`src/rtl/prco_lmem_arb_pkg.sv`:
```
// prco_lmem_arb_pkg
// Shared definitions for the local-memory arbiter:
//   owner_t  - which requester owns the response cycle (NONE/LDR/DAT/FET)
//   state_t  - sequencer states (S_IDLE / S_BUSY)
//   GNT_*    - bit positions inside the one-hot grant vector {ldr, dat, fet}
//   gnt_to_owner - converts a one-hot grant into an owner code
package prco_lmem_arb_pkg;

    typedef enum logic [1:0] {
        OWN_NONE = 2'd0,
        OWN_LDR  = 2'd1,
        OWN_DAT  = 2'd2,
        OWN_FET  = 2'd3
    } owner_t;

    typedef enum logic {
        S_IDLE = 1'b0,
        S_BUSY = 1'b1
    } state_t;

    localparam int GNT_LDR = 2;
    localparam int GNT_DAT = 1;
    localparam int GNT_FET = 0;

    function automatic owner_t gnt_to_owner(input logic [2:0] gnt);
        if (gnt[GNT_LDR]) return OWN_LDR;
        if (gnt[GNT_DAT]) return OWN_DAT;
        if (gnt[GNT_FET]) return OWN_FET;
        return OWN_NONE;
    endfunction

endpackage

```
`src/rtl/prco_lmem_arb_prio.sv`:
```
// prco_lmem_arb_prio
// Fixed-priority selector with fetch anti-starvation.
// Ports:
//   i_ldr_req, i_ldr_lock  loader request / burst lock
//   i_dat_req, i_fet_req   data-port and fetch requests
//   i_run_cnt              consecutive data grants made while fetch waited
//   q_gnt                  one-hot grant {ldr, dat, fet}, all zero when idle
module prco_lmem_arb_prio
    import prco_lmem_arb_pkg::*;
#(
    parameter int P_MAX_DATA_RUN = 4,
    parameter int P_CNT_W        = 3
) (
    input  logic               i_ldr_req,
    input  logic               i_ldr_lock,
    input  logic               i_dat_req,
    input  logic               i_fet_req,
    input  logic [P_CNT_W-1:0] i_run_cnt,
    output logic [2:0]         q_gnt
);

    logic w_fet_forced;

    // Once data has won P_MAX_DATA_RUN times in a row against a waiting
    // fetch, fetch takes the next slot.
    assign w_fet_forced = i_fet_req && (i_run_cnt == P_CNT_W'(P_MAX_DATA_RUN));

    always_comb begin
        q_gnt = 3'b000;
        if (i_ldr_req) begin
            q_gnt[GNT_LDR] = 1'b1;
        end else if (!i_ldr_lock) begin
            // The lock keeps the memory reserved even when the loader is idle.
            if (w_fet_forced) begin
                q_gnt[GNT_FET] = 1'b1;
            end else if (i_dat_req) begin
                q_gnt[GNT_DAT] = 1'b1;
            end else if (i_fet_req) begin
                q_gnt[GNT_FET] = 1'b1;
            end
        end
    end

endmodule

```
`src/rtl/prco_lmem_arb.sv`:
```
// prco_lmem_arb
// Arbiter/sequencer for the single-port local memory. Three requesters
// (loader, data port, fetch) share one access per cycle; the grant cycle
// drives the memory directly and the following cycle returns done/rdata.
// Ports:
//   i_clk, i_reset                clock, asynchronous active-low reset
//   i_ldr_* / q_ldr_*             loader write port (req, lock, addr, wdata, ack, done)
//   i_dat_* / q_dat_*             LW/SW port (req, we, addr, wdata, ack, done, rdata)
//   i_fet_* / q_fet_*             instruction fetch (req, addr, ack, done, rdata)
//   q_mem_en/we/addr/dina         memory strobes, valid in the grant cycle
//   i_mem_douta                   memory read data, one cycle after the strobe
//   q_err                         pulse with done for an out-of-range access
module prco_lmem_arb
    import prco_lmem_arb_pkg::*;
#(
    parameter int P_ADDR_W       = 16,
    parameter int P_DATA_W       = 16,
    parameter int P_LMEM_DEPTH   = 256,
    parameter int P_MAX_DATA_RUN = 4
) (
    input  logic                i_clk,
    input  logic                i_reset,
    input  logic                i_ldr_req,
    input  logic                i_ldr_lock,
    input  logic [P_ADDR_W-1:0] i_ldr_addr,
    input  logic [P_DATA_W-1:0] i_ldr_wdata,
    output logic                q_ldr_ack,
    output logic                q_ldr_done,
    input  logic                i_dat_req,
    input  logic                i_dat_we,
    input  logic [P_ADDR_W-1:0] i_dat_addr,
    input  logic [P_DATA_W-1:0] i_dat_wdata,
    output logic                q_dat_ack,
    output logic                q_dat_done,
    output logic [P_DATA_W-1:0] q_dat_rdata,
    input  logic                i_fet_req,
    input  logic [P_ADDR_W-1:0] i_fet_addr,
    output logic                q_fet_ack,
    output logic                q_fet_done,
    output logic [P_DATA_W-1:0] q_fet_rdata,
    output logic                q_mem_en,
    output logic                q_mem_we,
    output logic [P_ADDR_W-1:0] q_mem_addr,
    output logic [P_DATA_W-1:0] q_mem_dina,
    input  logic [P_DATA_W-1:0] i_mem_douta,
    output logic                q_err
);

    localparam int                LP_CNT_W = $clog2(P_MAX_DATA_RUN + 1);
    localparam logic [P_ADDR_W:0] LP_DEPTH = (P_ADDR_W + 1)'(P_LMEM_DEPTH);

    state_t                r_state, w_state_next;
    owner_t                r_owner;
    logic                  r_oor;
    logic                  r_rd;
    logic [LP_CNT_W-1:0]   r_run_cnt;
    logic [P_DATA_W-1:0]   r_dat_rdata;
    logic [P_DATA_W-1:0]   r_fet_rdata;

    logic [2:0]            w_gnt_raw;
    logic [2:0]            w_gnt;
    logic                  w_any_gnt;
    logic [P_ADDR_W-1:0]   w_sel_addr;
    logic [P_DATA_W-1:0]   w_sel_wdata;
    logic                  w_sel_we;
    logic                  w_in_range;
    logic                  w_busy;
    logic                  w_dat_rd_resp;
    logic                  w_fet_resp;

    prco_lmem_arb_prio #(
        .P_MAX_DATA_RUN (P_MAX_DATA_RUN),
        .P_CNT_W        (LP_CNT_W)
    ) u_prio (
        .i_ldr_req  (i_ldr_req),
        .i_ldr_lock (i_ldr_lock),
        .i_dat_req  (i_dat_req),
        .i_fet_req  (i_fet_req),
        .i_run_cnt  (r_run_cnt),
        .q_gnt      (w_gnt_raw)
    );

    // No grant while reset is held, so every output reads 0 immediately.
    assign w_gnt     = i_reset ? w_gnt_raw : 3'b000;
    assign w_any_gnt = |w_gnt;

    assign q_ldr_ack = w_gnt[GNT_LDR];
    assign q_dat_ack = w_gnt[GNT_DAT];
    assign q_fet_ack = w_gnt[GNT_FET];

    always_comb begin
        w_sel_addr  = '0;
        w_sel_wdata = '0;
        w_sel_we    = 1'b0;
        if (w_gnt[GNT_LDR]) begin
            w_sel_addr  = i_ldr_addr;
            w_sel_wdata = i_ldr_wdata;
            w_sel_we    = 1'b1;
        end else if (w_gnt[GNT_DAT]) begin
            w_sel_addr  = i_dat_addr;
            w_sel_wdata = i_dat_wdata;
            w_sel_we    = i_dat_we;
        end else if (w_gnt[GNT_FET]) begin
            w_sel_addr  = i_fet_addr;
        end
    end

    assign w_in_range = {1'b0, w_sel_addr} < LP_DEPTH;

    // Out-of-range grants are acked but never reach the memory.
    assign q_mem_en   = w_any_gnt && w_in_range;
    assign q_mem_we   = q_mem_en && w_sel_we;
    assign q_mem_addr = q_mem_en ? w_sel_addr : '0;
    assign q_mem_dina = q_mem_we ? w_sel_wdata : '0;

    always_comb begin
        w_state_next = S_IDLE;
        if (w_any_gnt) begin
            w_state_next = S_BUSY;
        end
    end

    always_ff @(posedge i_clk or negedge i_reset) begin
        if (!i_reset) begin
            r_state <= S_IDLE;
            r_owner <= OWN_NONE;
            r_oor   <= 1'b0;
            r_rd    <= 1'b0;
        end else begin
            r_state <= w_state_next;
            r_owner <= gnt_to_owner(w_gnt);
            r_oor   <= w_any_gnt && !w_in_range;
            r_rd    <= w_gnt[GNT_FET] || (w_gnt[GNT_DAT] && !i_dat_we);
        end
    end

    // Counts data wins against a waiting fetch; any fetch grant or a cycle
    // without a fetch request restarts the run.
    always_ff @(posedge i_clk or negedge i_reset) begin
        if (!i_reset) begin
            r_run_cnt <= '0;
        end else if (!i_fet_req || w_gnt[GNT_FET]) begin
            r_run_cnt <= '0;
        end else if (w_gnt[GNT_DAT]) begin
            r_run_cnt <= r_run_cnt + LP_CNT_W'(1);
        end
    end

    assign w_busy        = (r_state == S_BUSY);
    assign q_ldr_done    = w_busy && (r_owner == OWN_LDR);
    assign q_dat_done    = w_busy && (r_owner == OWN_DAT);
    assign q_fet_done    = w_busy && (r_owner == OWN_FET);
    assign q_err         = w_busy && r_oor;
    assign w_dat_rd_resp = q_dat_done && r_rd;
    assign w_fet_resp    = q_fet_done;

    // Read data passes straight through in the response cycle and is then
    // held so the requester may sample it late.
    assign q_dat_rdata = w_dat_rd_resp ? (r_oor ? '0 : i_mem_douta) : r_dat_rdata;
    assign q_fet_rdata = w_fet_resp    ? (r_oor ? '0 : i_mem_douta) : r_fet_rdata;

    always_ff @(posedge i_clk or negedge i_reset) begin
        if (!i_reset) begin
            r_dat_rdata <= '0;
            r_fet_rdata <= '0;
        end else begin
            r_dat_rdata <= q_dat_rdata;
            r_fet_rdata <= q_fet_rdata;
        end
    end

endmodule
```
`config.mk`:
```
export PLATFORM = ihp-sg13g2
export DESIGN_NAME = prco_lmem_arb
export DESIGN_NICKNAME = d
export VERILOG_FILES = /design/src/rtl/prco_lmem_arb_pkg.sv /design/src/rtl/prco_lmem_arb_prio.sv /design/src/rtl/prco_lmem_arb.sv
export SDC_FILE = /design/constraint.sdc
export NUM_CORES = 1
export LEC_CHECK = 0
export BUFFER_PORTS_ARGS = -buffer_cell sg13g2_buf_2
export CORE_ASPECT_RATIO = 1.25
export CORE_MARGIN = 18
export CORE_UTILIZATION = 47
export CTS_CLUSTER_DIAMETER = 120
export DETAILED_ROUTE_END_ITERATION = 12
export MAX_ROUTING_LAYER = Metal4
export PLACE_DENSITY = 0.9
export SLEW_MARGIN = 20
export SYNTH_ARGS = -nofsm -noshare
export SYNTH_HDL_FRONTEND = slang
export SYNTH_SLANG_ARGS = --single-unit
export TNS_END_PERCENT = 10
```
`constraint.sdc`:
```
create_clock -name i_clk -period 2.6 [get_ports i_clk]
set_input_delay 0.52 -clock i_clk [delete_from_list [all_inputs] [get_ports i_clk]]
set_output_delay 0.52 -clock i_clk [all_outputs]
set_load 0.05 [all_outputs]
```
==> summary.md, run 1 <==
| Metric | Value |
|---|---|
| Post-DP HPWL | between 10,000 and 15,000 um |
| I/O Pins | roughly 180 |
| Worst Setup Start Kind | input pin |
| CTS tree | built |
| Vias in the first global route | roughly 2,400 |
| Detailed Route WL | 11,600 um |
| Achievable Freq | slightly above 400 MHz |
| RSZ-0062 raised after global routing | false |
| I/O Buffers | 167 |
| Num rows | 27 |
| Die area | 0.0167 mm^2 |
| Leak | approximately 210 nW |
| Compound-gate portion of the synthesized area | 0.107 |
| # resized after CTS | 0 |
| Via count | between 2,000 and 2,500 |
| Metal4 routed WL | about 400 um |
| Flops & latches, synth | 40 |
| Final setup fails | 0 |
| WP data arrival | 1900 ps |
| YS warnings | 1 |
| Post-synthesis xor/xnor area fraction | 0.00357 |
| Critical path type | in2out |
| Count of hold-fix buffers inserted at cts | 0 |
| Outcome | finished, final reports clean |
| Grt ovf | 0 |
| Wire per inst | around 28 um |
| Die X | approximately 120 um |
| Starting DRT DRC Count | about 190 |
| Worst min-delay path class | reg2reg |
| Fin cells | ~410 |
| Overall Power | 1.49 mW |
| H-tree depth | 3 |
| CTS root buf | buf_4 |
| Required time worst endpoint | about 2100 ps |
| Simple-gate share of the synthesized area | 0.192 |
| Post-CTS setup buffer count | 0 |
| Vert. Die Dim | between 100 and 150 um |
| Metal2 Wirelength | between 5000 and 6000 um |
| DRT Pass-1 Iters | 4 |
| Count of placed standard cells including taps | just over 400 |
| Post-layout minimum cycle time | 2420 ps |
| Dpl ws | between 200 and 250 ps |
| P&R area growth vs syn | 40.1% |
| Fin. Hold Viols | 0 |
| Worst-path fanout max | 8 |
| Max-fanout violation count | 0 |
| Worst-margin pin slew | 294 ps |
| Drt via density | between 5 and 6 |
| Initial core utilization | 0.483 |
| Number of remaining DRC errors | 0 |
| Fin nets | 518 |
| Top Layer Used | Metal4 |
| Max VDD drop | about 2.4 mV |
| Fin Setup TNS | 0 ps |
| Max_slew headroom | 0.883 |
| Worst-path clk slew | ~40 ps |
| Synth Cell Area | between 0.004 and 0.005 mm^2 |
| Post-synthesis cell type count | 26 |
| Largest family of logic cells by synthesized area | simple AND/OR/NAND/NOR gates |
| Fin crit share | 0.930 |
| Max Clock Skew | between 1.5 and 2 ps |
| Multiplexer area fraction after synthesis | 0.143 |
| Pin count of the biggest net entering global routing | 9 |
| Synth Instances | between 200 and 250 |
| Max cap viols | 0 |
| Setup slack after layout | 183 ps |
| Max Root-Sink Buffers | 2 |
| Sequential element share of the synthesized area | 0.481 |
| ANT cells | 0 |
| First-pass GRT wire length | ~17,000 um |
| TritonCTS buffer count | 9 |
| Worst skew pair latency | about 210 ps |
| Syn avg cell area | 17.7 um^2 |
| Max Transition Viols Final | 0 |
| Metal3 WL | 5730 um |
| N_taps | 0 |
| Total GRT Usage | 0.131 |
| Initial antenna violation count | 0 |
| CP endpoint kind | primary output |
| # clock sinks | 40 |
| Total power divided by cell area | ~260 mW/mm^2 |
| Share of layout cells above drive strength 1 | 0.453 |
| GPL Wtd Cong | approximately 0.9 |
| Number of nets with antenna violations after routing | 0 |
| Core area | about 0.0084 mm^2 |
## cell usage after synthesis
library cell	instances	area share
dfrbpq_1	40	0.48
mux2_1	32	0.14
a22oi_1	24	0.064
buf_1	18	0.032
nor2b_1	16	0.036
nand2_1	15	0.027
a21oi_1	11	0.025
nor3_1	11	0.025
nor3_2	9	0.036
inv_1	8	0.011
nor2_1	7	0.012
nor4_1	7	0.019
and2_1	5	0.011
nand3_1	5	0.011
o21ai_1	4	0.0089
buf_2	3	0.0067
buf_4	3	0.011
a21o_1	2	0.0062
nand2b_1	2	0.0045
nand4_1	2	0.0053
a21oi_2	1	0.0036
buf_16	1	0.011
nand2b_2	1	0.0036
or2_1	1	0.0022
tielo	1	0.0018
xor2_1	1	0.0036
## critical path: stages
cell and delay, ps:
buf_2 50, nand2b_2 100, or2_1 180, o21ai_1 180, nand3_1 300, buf_1 190, nor3_1 170, buf_2 190
## metal layers
layer	vias up	track usage
Metal2	1043	0.222
Metal1	1201	-
Metal3	81	0.160
Metal4	0	0.00254
Metal5	-	-
## through the flow
stage          cell area [um^2]   util  hold WS (ps)
6_report                   5700  0.677           322
4_1_cts                    5700  0.677           326
5_1_grt                    5700  0.677           336
3_3_place_gp               5570  0.661           311
3_5_place_dp               5570  0.661           312
2_1_floorplan              4120      -           299
## sequential cells by signal (all words and copies together), names as in the netlist
name / flops
r_run_cnt: 3
r_oor: 1
r_dat_rdata: 16
r_fet_rdata: 16
r_rd: 1
r_owner: 2
r_state: 1
## power breakdown
group          switching [mW]  internal, mW  total [mW]
clock                   0.120         0.127       0.247
combinational           0.211         0.117       0.328
sequential             0.0112         0.902       0.913
total                   0.343          1.15        1.49
## worst paths after layout
path / slack, ps / to / cells after the start / startpoint
setup / recovery: 180 / q_mem_dina[3] / 8 / i_ldr_lock
hold / removal: 320 / r_dat_rdata[0] / 1 / r_dat_rdata[0]
setup reg to reg: 1460 / r_dat_rdata[10] / 5 / r_state
hold reg to reg: 320 / r_dat_rdata[0] / 1 / r_dat_rdata[0]
max in group asynchronous: 1160 / r_fet_rdata[2] / 5 / i_reset
min in group asynchronous: 730 / r_dat_rdata[6] / 2 / i_reset
## logic make-up after synthesis
| logic type | after synthesis |
|---|---|
| xor+xnor | 1 |
| mux | 32 |
| other cells | 1 |
| flops | 40 |
| compound gates | 42 |
| simple gates | 81 |
| buf+inv | 33 |
## layout by cell type (no fill, tap or decap), drive strengths merged
cell    synthesis  layout
nor3           20      20
a21oi          12      12
and2            5       5
a21o            2       2
buf            25     201
nand2b          3       3
nand3           5       5
nand2          15      15
mux2           32      32
dfrbpq         40      40
or2             1       1
tielo           1       8
inv             8       8
xor2            1       1
nand4           2       2
nor2            7       7
a22oi          24      24
o21ai           4       4
nor2b          16      16
nor4            7       7
## layout make-up
| type | count | area, um^2 |
|---|---|---|
| inverters | 8 | 43.5 |
| clock buffers | 9 | 131 |
| multi-input cells | 156 | 1810 |
| flip-flops and latches | 40 | 1960 |
| repair buffers | 192 | 1700 |
| fillers | 405 | 2720 |
| tie cells | 8 | 58.1 |
Power figures use the tool's default switching activity.
==> run 2, diff against run 1 <==
CORE_UTILIZATION = 48   (was 47)
CTS_BUF_LIST = sg13g2_buf_8   (was unset)
PLACE_DENSITY = 0.91   (was 0.9)
RECOVER_POWER = 25   (was unset)
==> run 2 against run 1 <==
Clock-buffer cell count did not move; wire length rose by 5.5%; non-clock buffer count rose by 2; worst setup slack improved by 97 ps; final cell count rose by 0.48%; core utilization rose by 1.5 points; worst hold slack got worse by 3.3 ps; combinational power rose by 1%; critical path depth did not move; flip-flop and latch count did not move; fmax rose by 4.2%.
==> summary.md, run 2 (synthesis results as in run 1) <==
| Metric | Value |
|---|---|
| FF-to-FF End | r_dat_rdata[9] |
| Drt via density | 5.64 (+0.25%) |
| ANT cells | 0 (unchanged) |
| Grt ovf | 0 (unchanged) |
| Number of remaining DRC errors | 0 (unchanged) |
| Most common cell after layout, fill and taps aside | buf_2 |
| Overall Power | 1.65 mW (+11%) |
| Vias in the first global route | 2,461 (+2.4%) |
| Critical path type | in2out |
| Leak | 213 nW (+0.65%) |
| N_taps | 0 (unchanged) |
| TritonCTS buffer count | 9 (unchanged) |
| Reg2reg start | r_state |
| Detailed Route WL | 12,200 um (+5.5%) |
| Die X | 118 um (-0.73%) |
| Worst-case hold path end point | r_dat_rdata[15] |
| CP endpoint kind | primary output |
| Max-fanout violation count | 0 (unchanged) |
| Fin Setup TNS | 0 ps (unchanged) |
| Worst-path fanout max | 8 (unchanged) |
| # clock sinks | 40 (unchanged) |
| Share of layout cells above drive strength 1 | 0.448 (-0.00459) |
| Worst-margin pin slew | 358 ps (+63.4 ps) |
| Max cap viols | 0 (unchanged) |
| Initial antenna violation count | 0 (unchanged) |
| Fin. Hold Viols | 0 (unchanged) |
| Worst skew pair latency | 170 ps (-40 ps) |
| Max Transition Viols Final | 0 (unchanged) |
| Max VDD drop | 3.90 mV (+65%) |
| Pin count of the biggest net entering global routing | 9 (unchanged) |
| Achievable Freq | 431 MHz (+4.2%) |
| Post-DP HPWL | 10,300 um (+2.7%) |
| Required time worst endpoint | 2080 ps (about the same) |
| Post-layout minimum cycle time | 2320 ps (-97.2 ps) |
| I/O Buffers | 167 (unchanged) |
| Initial core utilization | 0.486 (+0.00283) |
| WP data arrival | 1800 ps (-100 ps) |
| GPL Wtd Cong | 0.794 (-12%) |
| Total power divided by cell area | 284 mW/mm^2 (+8.9%) |
| Biggest regs | r_dat_rdata x16, r_fet_rdata x16, r_run_cnt x3 |
| Hold Path Cell Cnt | 1 (unchanged) |
| Number of nets with antenna violations after routing | 0 (unchanged) |
| DRT Pass-1 Iters | 4 (unchanged) |
| Worst min-delay path class | reg2reg |
| Final setup fails | 0 (unchanged) |
| Crit path from | i_reset |
| Max_slew headroom | 0.857 (-0.0253) |
| H-tree depth | 3 (unchanged) |
| RSZ-0062 raised after global routing | false |
| Outcome | finished, final reports clean |
| Post-CTS setup buffer count | 0 (unchanged) |
| Max Clock Skew | 3.34 ps (+1.67 ps) |
| I/O Pins | 176 (unchanged) |
| Num rows | 27 (unchanged) |
| Fin util | 0.692 (+0.0152) |
| Total GRT Usage | 0.142 (+0.0106) |
| CTS root buf | buf_8 |
| # resized after CTS | 0 (unchanged) |
| Fin crit share | 0.892 (-0.0374) |
| First-pass GRT wire length | 18,300 um (+7.2%) |
| Core area | 0.00838 mm^2 (-0.58%) |
| P&R area growth vs syn | 42.4% |
| Fin nets | 520 (+0.39%) |
| Max Root-Sink Buffers | 2 (unchanged) |
| Count of hold-fix buffers inserted at cts | 0 (unchanged) |
| Via count | 2,342 (+0.73%) |
| Die area | 0.0165 mm^2 (-1.5%) |
| Worst-path clk slew | 20 ps (-20 ps) |
| Hold path start | r_dat_rdata[15] |
| Wire per inst | 29.5 um (+4.9%) |
| Internal reg-to-reg setup slack | 1390 ps (-70 ps) |
| Most frequent cells in the layout | buf_2, dfrbpq_1, mux2_1, buf_1, a22oi_1 |
| Final hold slack | 319 ps (-3.33 ps) |
| Worst Setup Start Kind | input pin |
| Starting DRT DRC Count | 199 (+7.6%) |
| Reg2Reg Depth | 5 (unchanged) |
| CTS tree | built |
| Vert. Die Dim | 139 um (-0.78%) |
==> run 2: cell count changes in the layout (fill, tap and decap cells not counted) <==
cell / change
buf_4: -9
buf_8: +9
buf_2: -1
buf_1: +3
==> run 2: how the worst max path moves through the flow <==
stage | to | slack [ps] | depth (start not counted)
2_1_floorplan | q_mem_addr[0] | 410 | 7
3_3_place_gp | q_mem_dina[15] | 390 | 8
3_5_place_dp | q_mem_dina[0] | 340 | 8
4_1_cts | q_mem_dina[0] | 340 | 8
5_1_grt | q_mem_dina[3] | 120 | 8
6_report | q_mem_dina[0] | 280 | 8
==> run 2: metrics by stage <==
step | cells | instance area (um^2) | setup slack (ps)
final | 415 | 5800 | 280
after global routing | 415 | 5800 | 122
after CTS | 415 | 5800 | 341
after detailed placement | 406 | 5590 | 337
after global placement | 406 | 5590 | 394
after floorplan | 237 | 4120 | 407
==> run 2: per-layer routing <==
layer   GRT usage  up-vias  wire (um)
Metal5          -        -          0
Metal2      0.248     1061       5880
Metal4    0.00143        0        375
Metal1          -     1212          -
Metal3      0.168       69       5980
==> run 2: critical path, cell delays in order <==
cell and delay [ps]:
buf_1 140, nand2b_2 80, or2_1 190, o21ai_1 170, nand3_1 160, buf_1 210
nor3_1 160, buf_2 180
==> run 2: final cells by class <==
type	count	area [um^2]
Multi-Input combinational cell	156	1810
Tie cell	8	58.1
Timing Repair Buffer	194	1710
Clock buffer	9	212
Sequential cell	40	1960
Inverter	8	43.5
Fill cell	358	2580
==> run 2: report_power, final <==
| part | switching, mW | internal [mW] | total [mW] |
|---|---|---|---|
| registers | 0.0135 | 0.905 | 0.918 |
| clock network | 0.145 | 0.253 | 0.398 |
| logic | 0.214 | 0.117 | 0.332 |
==> run 3, diff against run 2 <==
CORE_UTILIZATION = 44   (was 48)
PLACE_DENSITY = 0.85   (was 0.91)
clock period = 2.3 ns   (was 2.6 ns; I/O delays follow)
==> run 3 against run 2 <==
Clock power up 14%; first-iteration DRC count down 38%; worst setup slack lost 140 ps; final area is essentially flat; sequential power rose by 13%; global-route usage down 2.0 points; wire length is 6.2% lower.
==> summary.md, run 3 (synthesis results as in run 1) <==
| Metric | Value |
|---|---|
| I/O Pins | 176 (unchanged) |
| ANT cells | 0 (unchanged) |
| Total GRT Usage | 0.122 (-0.0196) |
| WP data arrival | 1700 ps (-100 ps) |
| RSZ-0062 raised after global routing | false |
| Most frequent CP cell | buf_2 |
| Worst Setup Start Kind | input pin |
| Max Root-Sink Buffers | 2 (unchanged) |
| Post-layout minimum cycle time | ~2200 ps |
| Initial antenna violation count | 0 (unchanged) |
| Worst-path fanout max | 8 (unchanged) |
| Initial core utilization | 0.450 (-0.0358) |
| Die X | 122 um (+3.1%) |
| Pin count of the biggest net entering global routing | 9 (unchanged) |
| Metal3 WL | 5920 um (-1.0%) |
| N_taps | 0 (unchanged) |
| CP endpoint kind | primary output |
| Dpl ws | 154 ps (-184 ps) |
| Reg2Reg Depth | 5 (unchanged) |
| Final hold slack | 318 ps (-0.648 ps) |
| Number of nets with antenna violations after routing | 0 (unchanged) |
| Metal4 routed WL | 122 um (-67%) |
| Setup slack after layout | 143 ps (-137 ps) |
| Fin Setup TNS | 0 ps (unchanged) |
| Count of placed standard cells including taps | 405 (-0.25%) |
| Detailed Route WL | 11,500 um (-6.2%) |
| Stages on worst setup path | 8 (unchanged) |
| Peak per-stage delay on the critical path | 220 ps (about the same) |
| CP top delay family | simple AND/OR/NAND/NOR gates |
| Max Clock Skew | 2.18 ps (-1.16 ps) |
| Worst-path clk slew | 30 ps (about the same) |
| Most frequent cells in the layout | buf_2, dfrbpq_1, mux2_1, buf_1, a22oi_1 |
| Drt via density | 5.52 (-2.2%) |
| Slowest cell on the critical path | buf_1 |
| Hold Path Cell Cnt | 1 (unchanged) |
| Fin. Hold Viols | 0 (unchanged) |
| Outcome | finished, final reports clean |
| Post-CTS setup buffer count | 0 (unchanged) |
| Number of remaining DRC errors | 0 (unchanged) |
| CTS tree | built |
| Num rows | 28 (+3.7%) |
| Post-DP Area | 0.00558 mm^2 (about the same) |
| Total power divided by cell area | 321 mW/mm^2 (+13%) |
| Die area | 0.0175 mm^2 (+6.5%) |
| CTS root buf | buf_8 |
| Worst skew pair latency | 170 ps (about the same) |
| Overall Power | 1.86 mW (+13%) |
| Worst min-delay path class | reg2reg |
| Most common cell after layout, fill and taps aside | buf_2 |
| Max-fanout violation count | 0 (unchanged) |
| Leak | 248 nW (+16%) |
| Grt ovf | 0 (unchanged) |
| Fin cells | 414 (-0.24%) |
| # resized after CTS | 0 (unchanged) |
| Via count | 2,285 (-2.4%) |
| Wire per inst | 27.7 um (-5.9%) |
| P&R area growth vs syn | 42.2% (about the same) |
| Starting DRT DRC Count | 123 (-38%) |
| Vias in the first global route | 2,386 (-3.0%) |
| Biggest regs | r_dat_rdata x16, r_fet_rdata x16, r_run_cnt x3 |
| H-tree depth | 3 (unchanged) |
| Fin util | 0.640 (-0.0516) |
| Final Cell Area | 0.00579 mm^2 (about the same) |
| Worst-margin pin slew | 319 ps (-38.8 ps) |
| Fin nets | 519 (-0.19%) |
| Final setup fails | 0 (unchanged) |
| Metal2 Wirelength | 5440 um (-7.5%) |
| Required time worst endpoint | 1840 ps (-240 ps) |
| Fin crit share | 0.938 |
| Share of layout cells above drive strength 1 | 0.452 (+0.00350) |
| GPL Wtd Cong | 0.827 (+4.2%) |
| Achievable Freq | 464 MHz |
| Critical path type | in2out |
| Max cap viols | 0 (unchanged) |
| TritonCTS buffer count | 9 (unchanged) |
| Max_slew headroom | 0.873 (+0.0155) |
| Vert. Die Dim | 144 um (+3.3%) |
| Max VDD drop | 2.25 mV (-42%) |
| I/O Buffers | 167 (unchanged) |
| Max Transition Viols Final | 0 (unchanged) |
| Core area | 0.00904 mm^2 (+7.9%) |
| First-pass GRT wire length | 16,800 um (-8.6%) |
| Buf+Inv Stages, Crit Path | 3 (unchanged) |
| Critical Path, Cell by Cell | buf_2 -> nand2b_2 -> or2_1 -> o21ai_1 -> nand3_1 -> buf_1 -> nor3_1 -> buf_2 |
| DRT Pass-1 Iters | 4 (unchanged) |
| # clock sinks | 40 (unchanged) |
| Count of hold-fix buffers inserted at cts | 0 (unchanged) |
| Post-DP HPWL | 9800 um (-4.7%) |
-- run 3: final cells by class --
| type | count | area, um^2 |
|---|---|---|
| flip-flops and latches | 40 | 1960 |
| repair buffers | 193 | 1700 |
| clock buffers | 9 | 212 |
| inverters | 8 | 43.5 |
| tie cells | 8 | 58.1 |
| multi-input cells | 156 | 1810 |
| fillers | 442 | 3250 |
-- run 3: layer usage --
metal,GRT usage,share of wire,vias to the layer above
Metal4,0,0.011,0
Metal3,0.158,0.52,32
Metal5,-,0,-
Metal2,0.198,0.47,1052
Metal1,-,-,1201
-- run 3: power by group --
group          switching [mW]  internal, mW
clock                   0.166         0.287
combinational           0.237         0.133
sequential             0.0135          1.02
total                   0.417          1.44
-- run 3: path summary, 6_finish.rpt --
check,from,endpoint,slack (ps)
setup / recovery,i_ldr_lock,q_mem_dina[2],140
hold / removal,r_fet_rdata[12],r_fet_rdata[12],320
setup reg to reg,r_state,r_dat_rdata[11],1110
hold reg to reg,r_fet_rdata[12],r_fet_rdata[12],320
max in group asynchronous,i_reset,r_fet_rdata[0],1010
min in group asynchronous,i_reset,r_dat_rdata[10],690
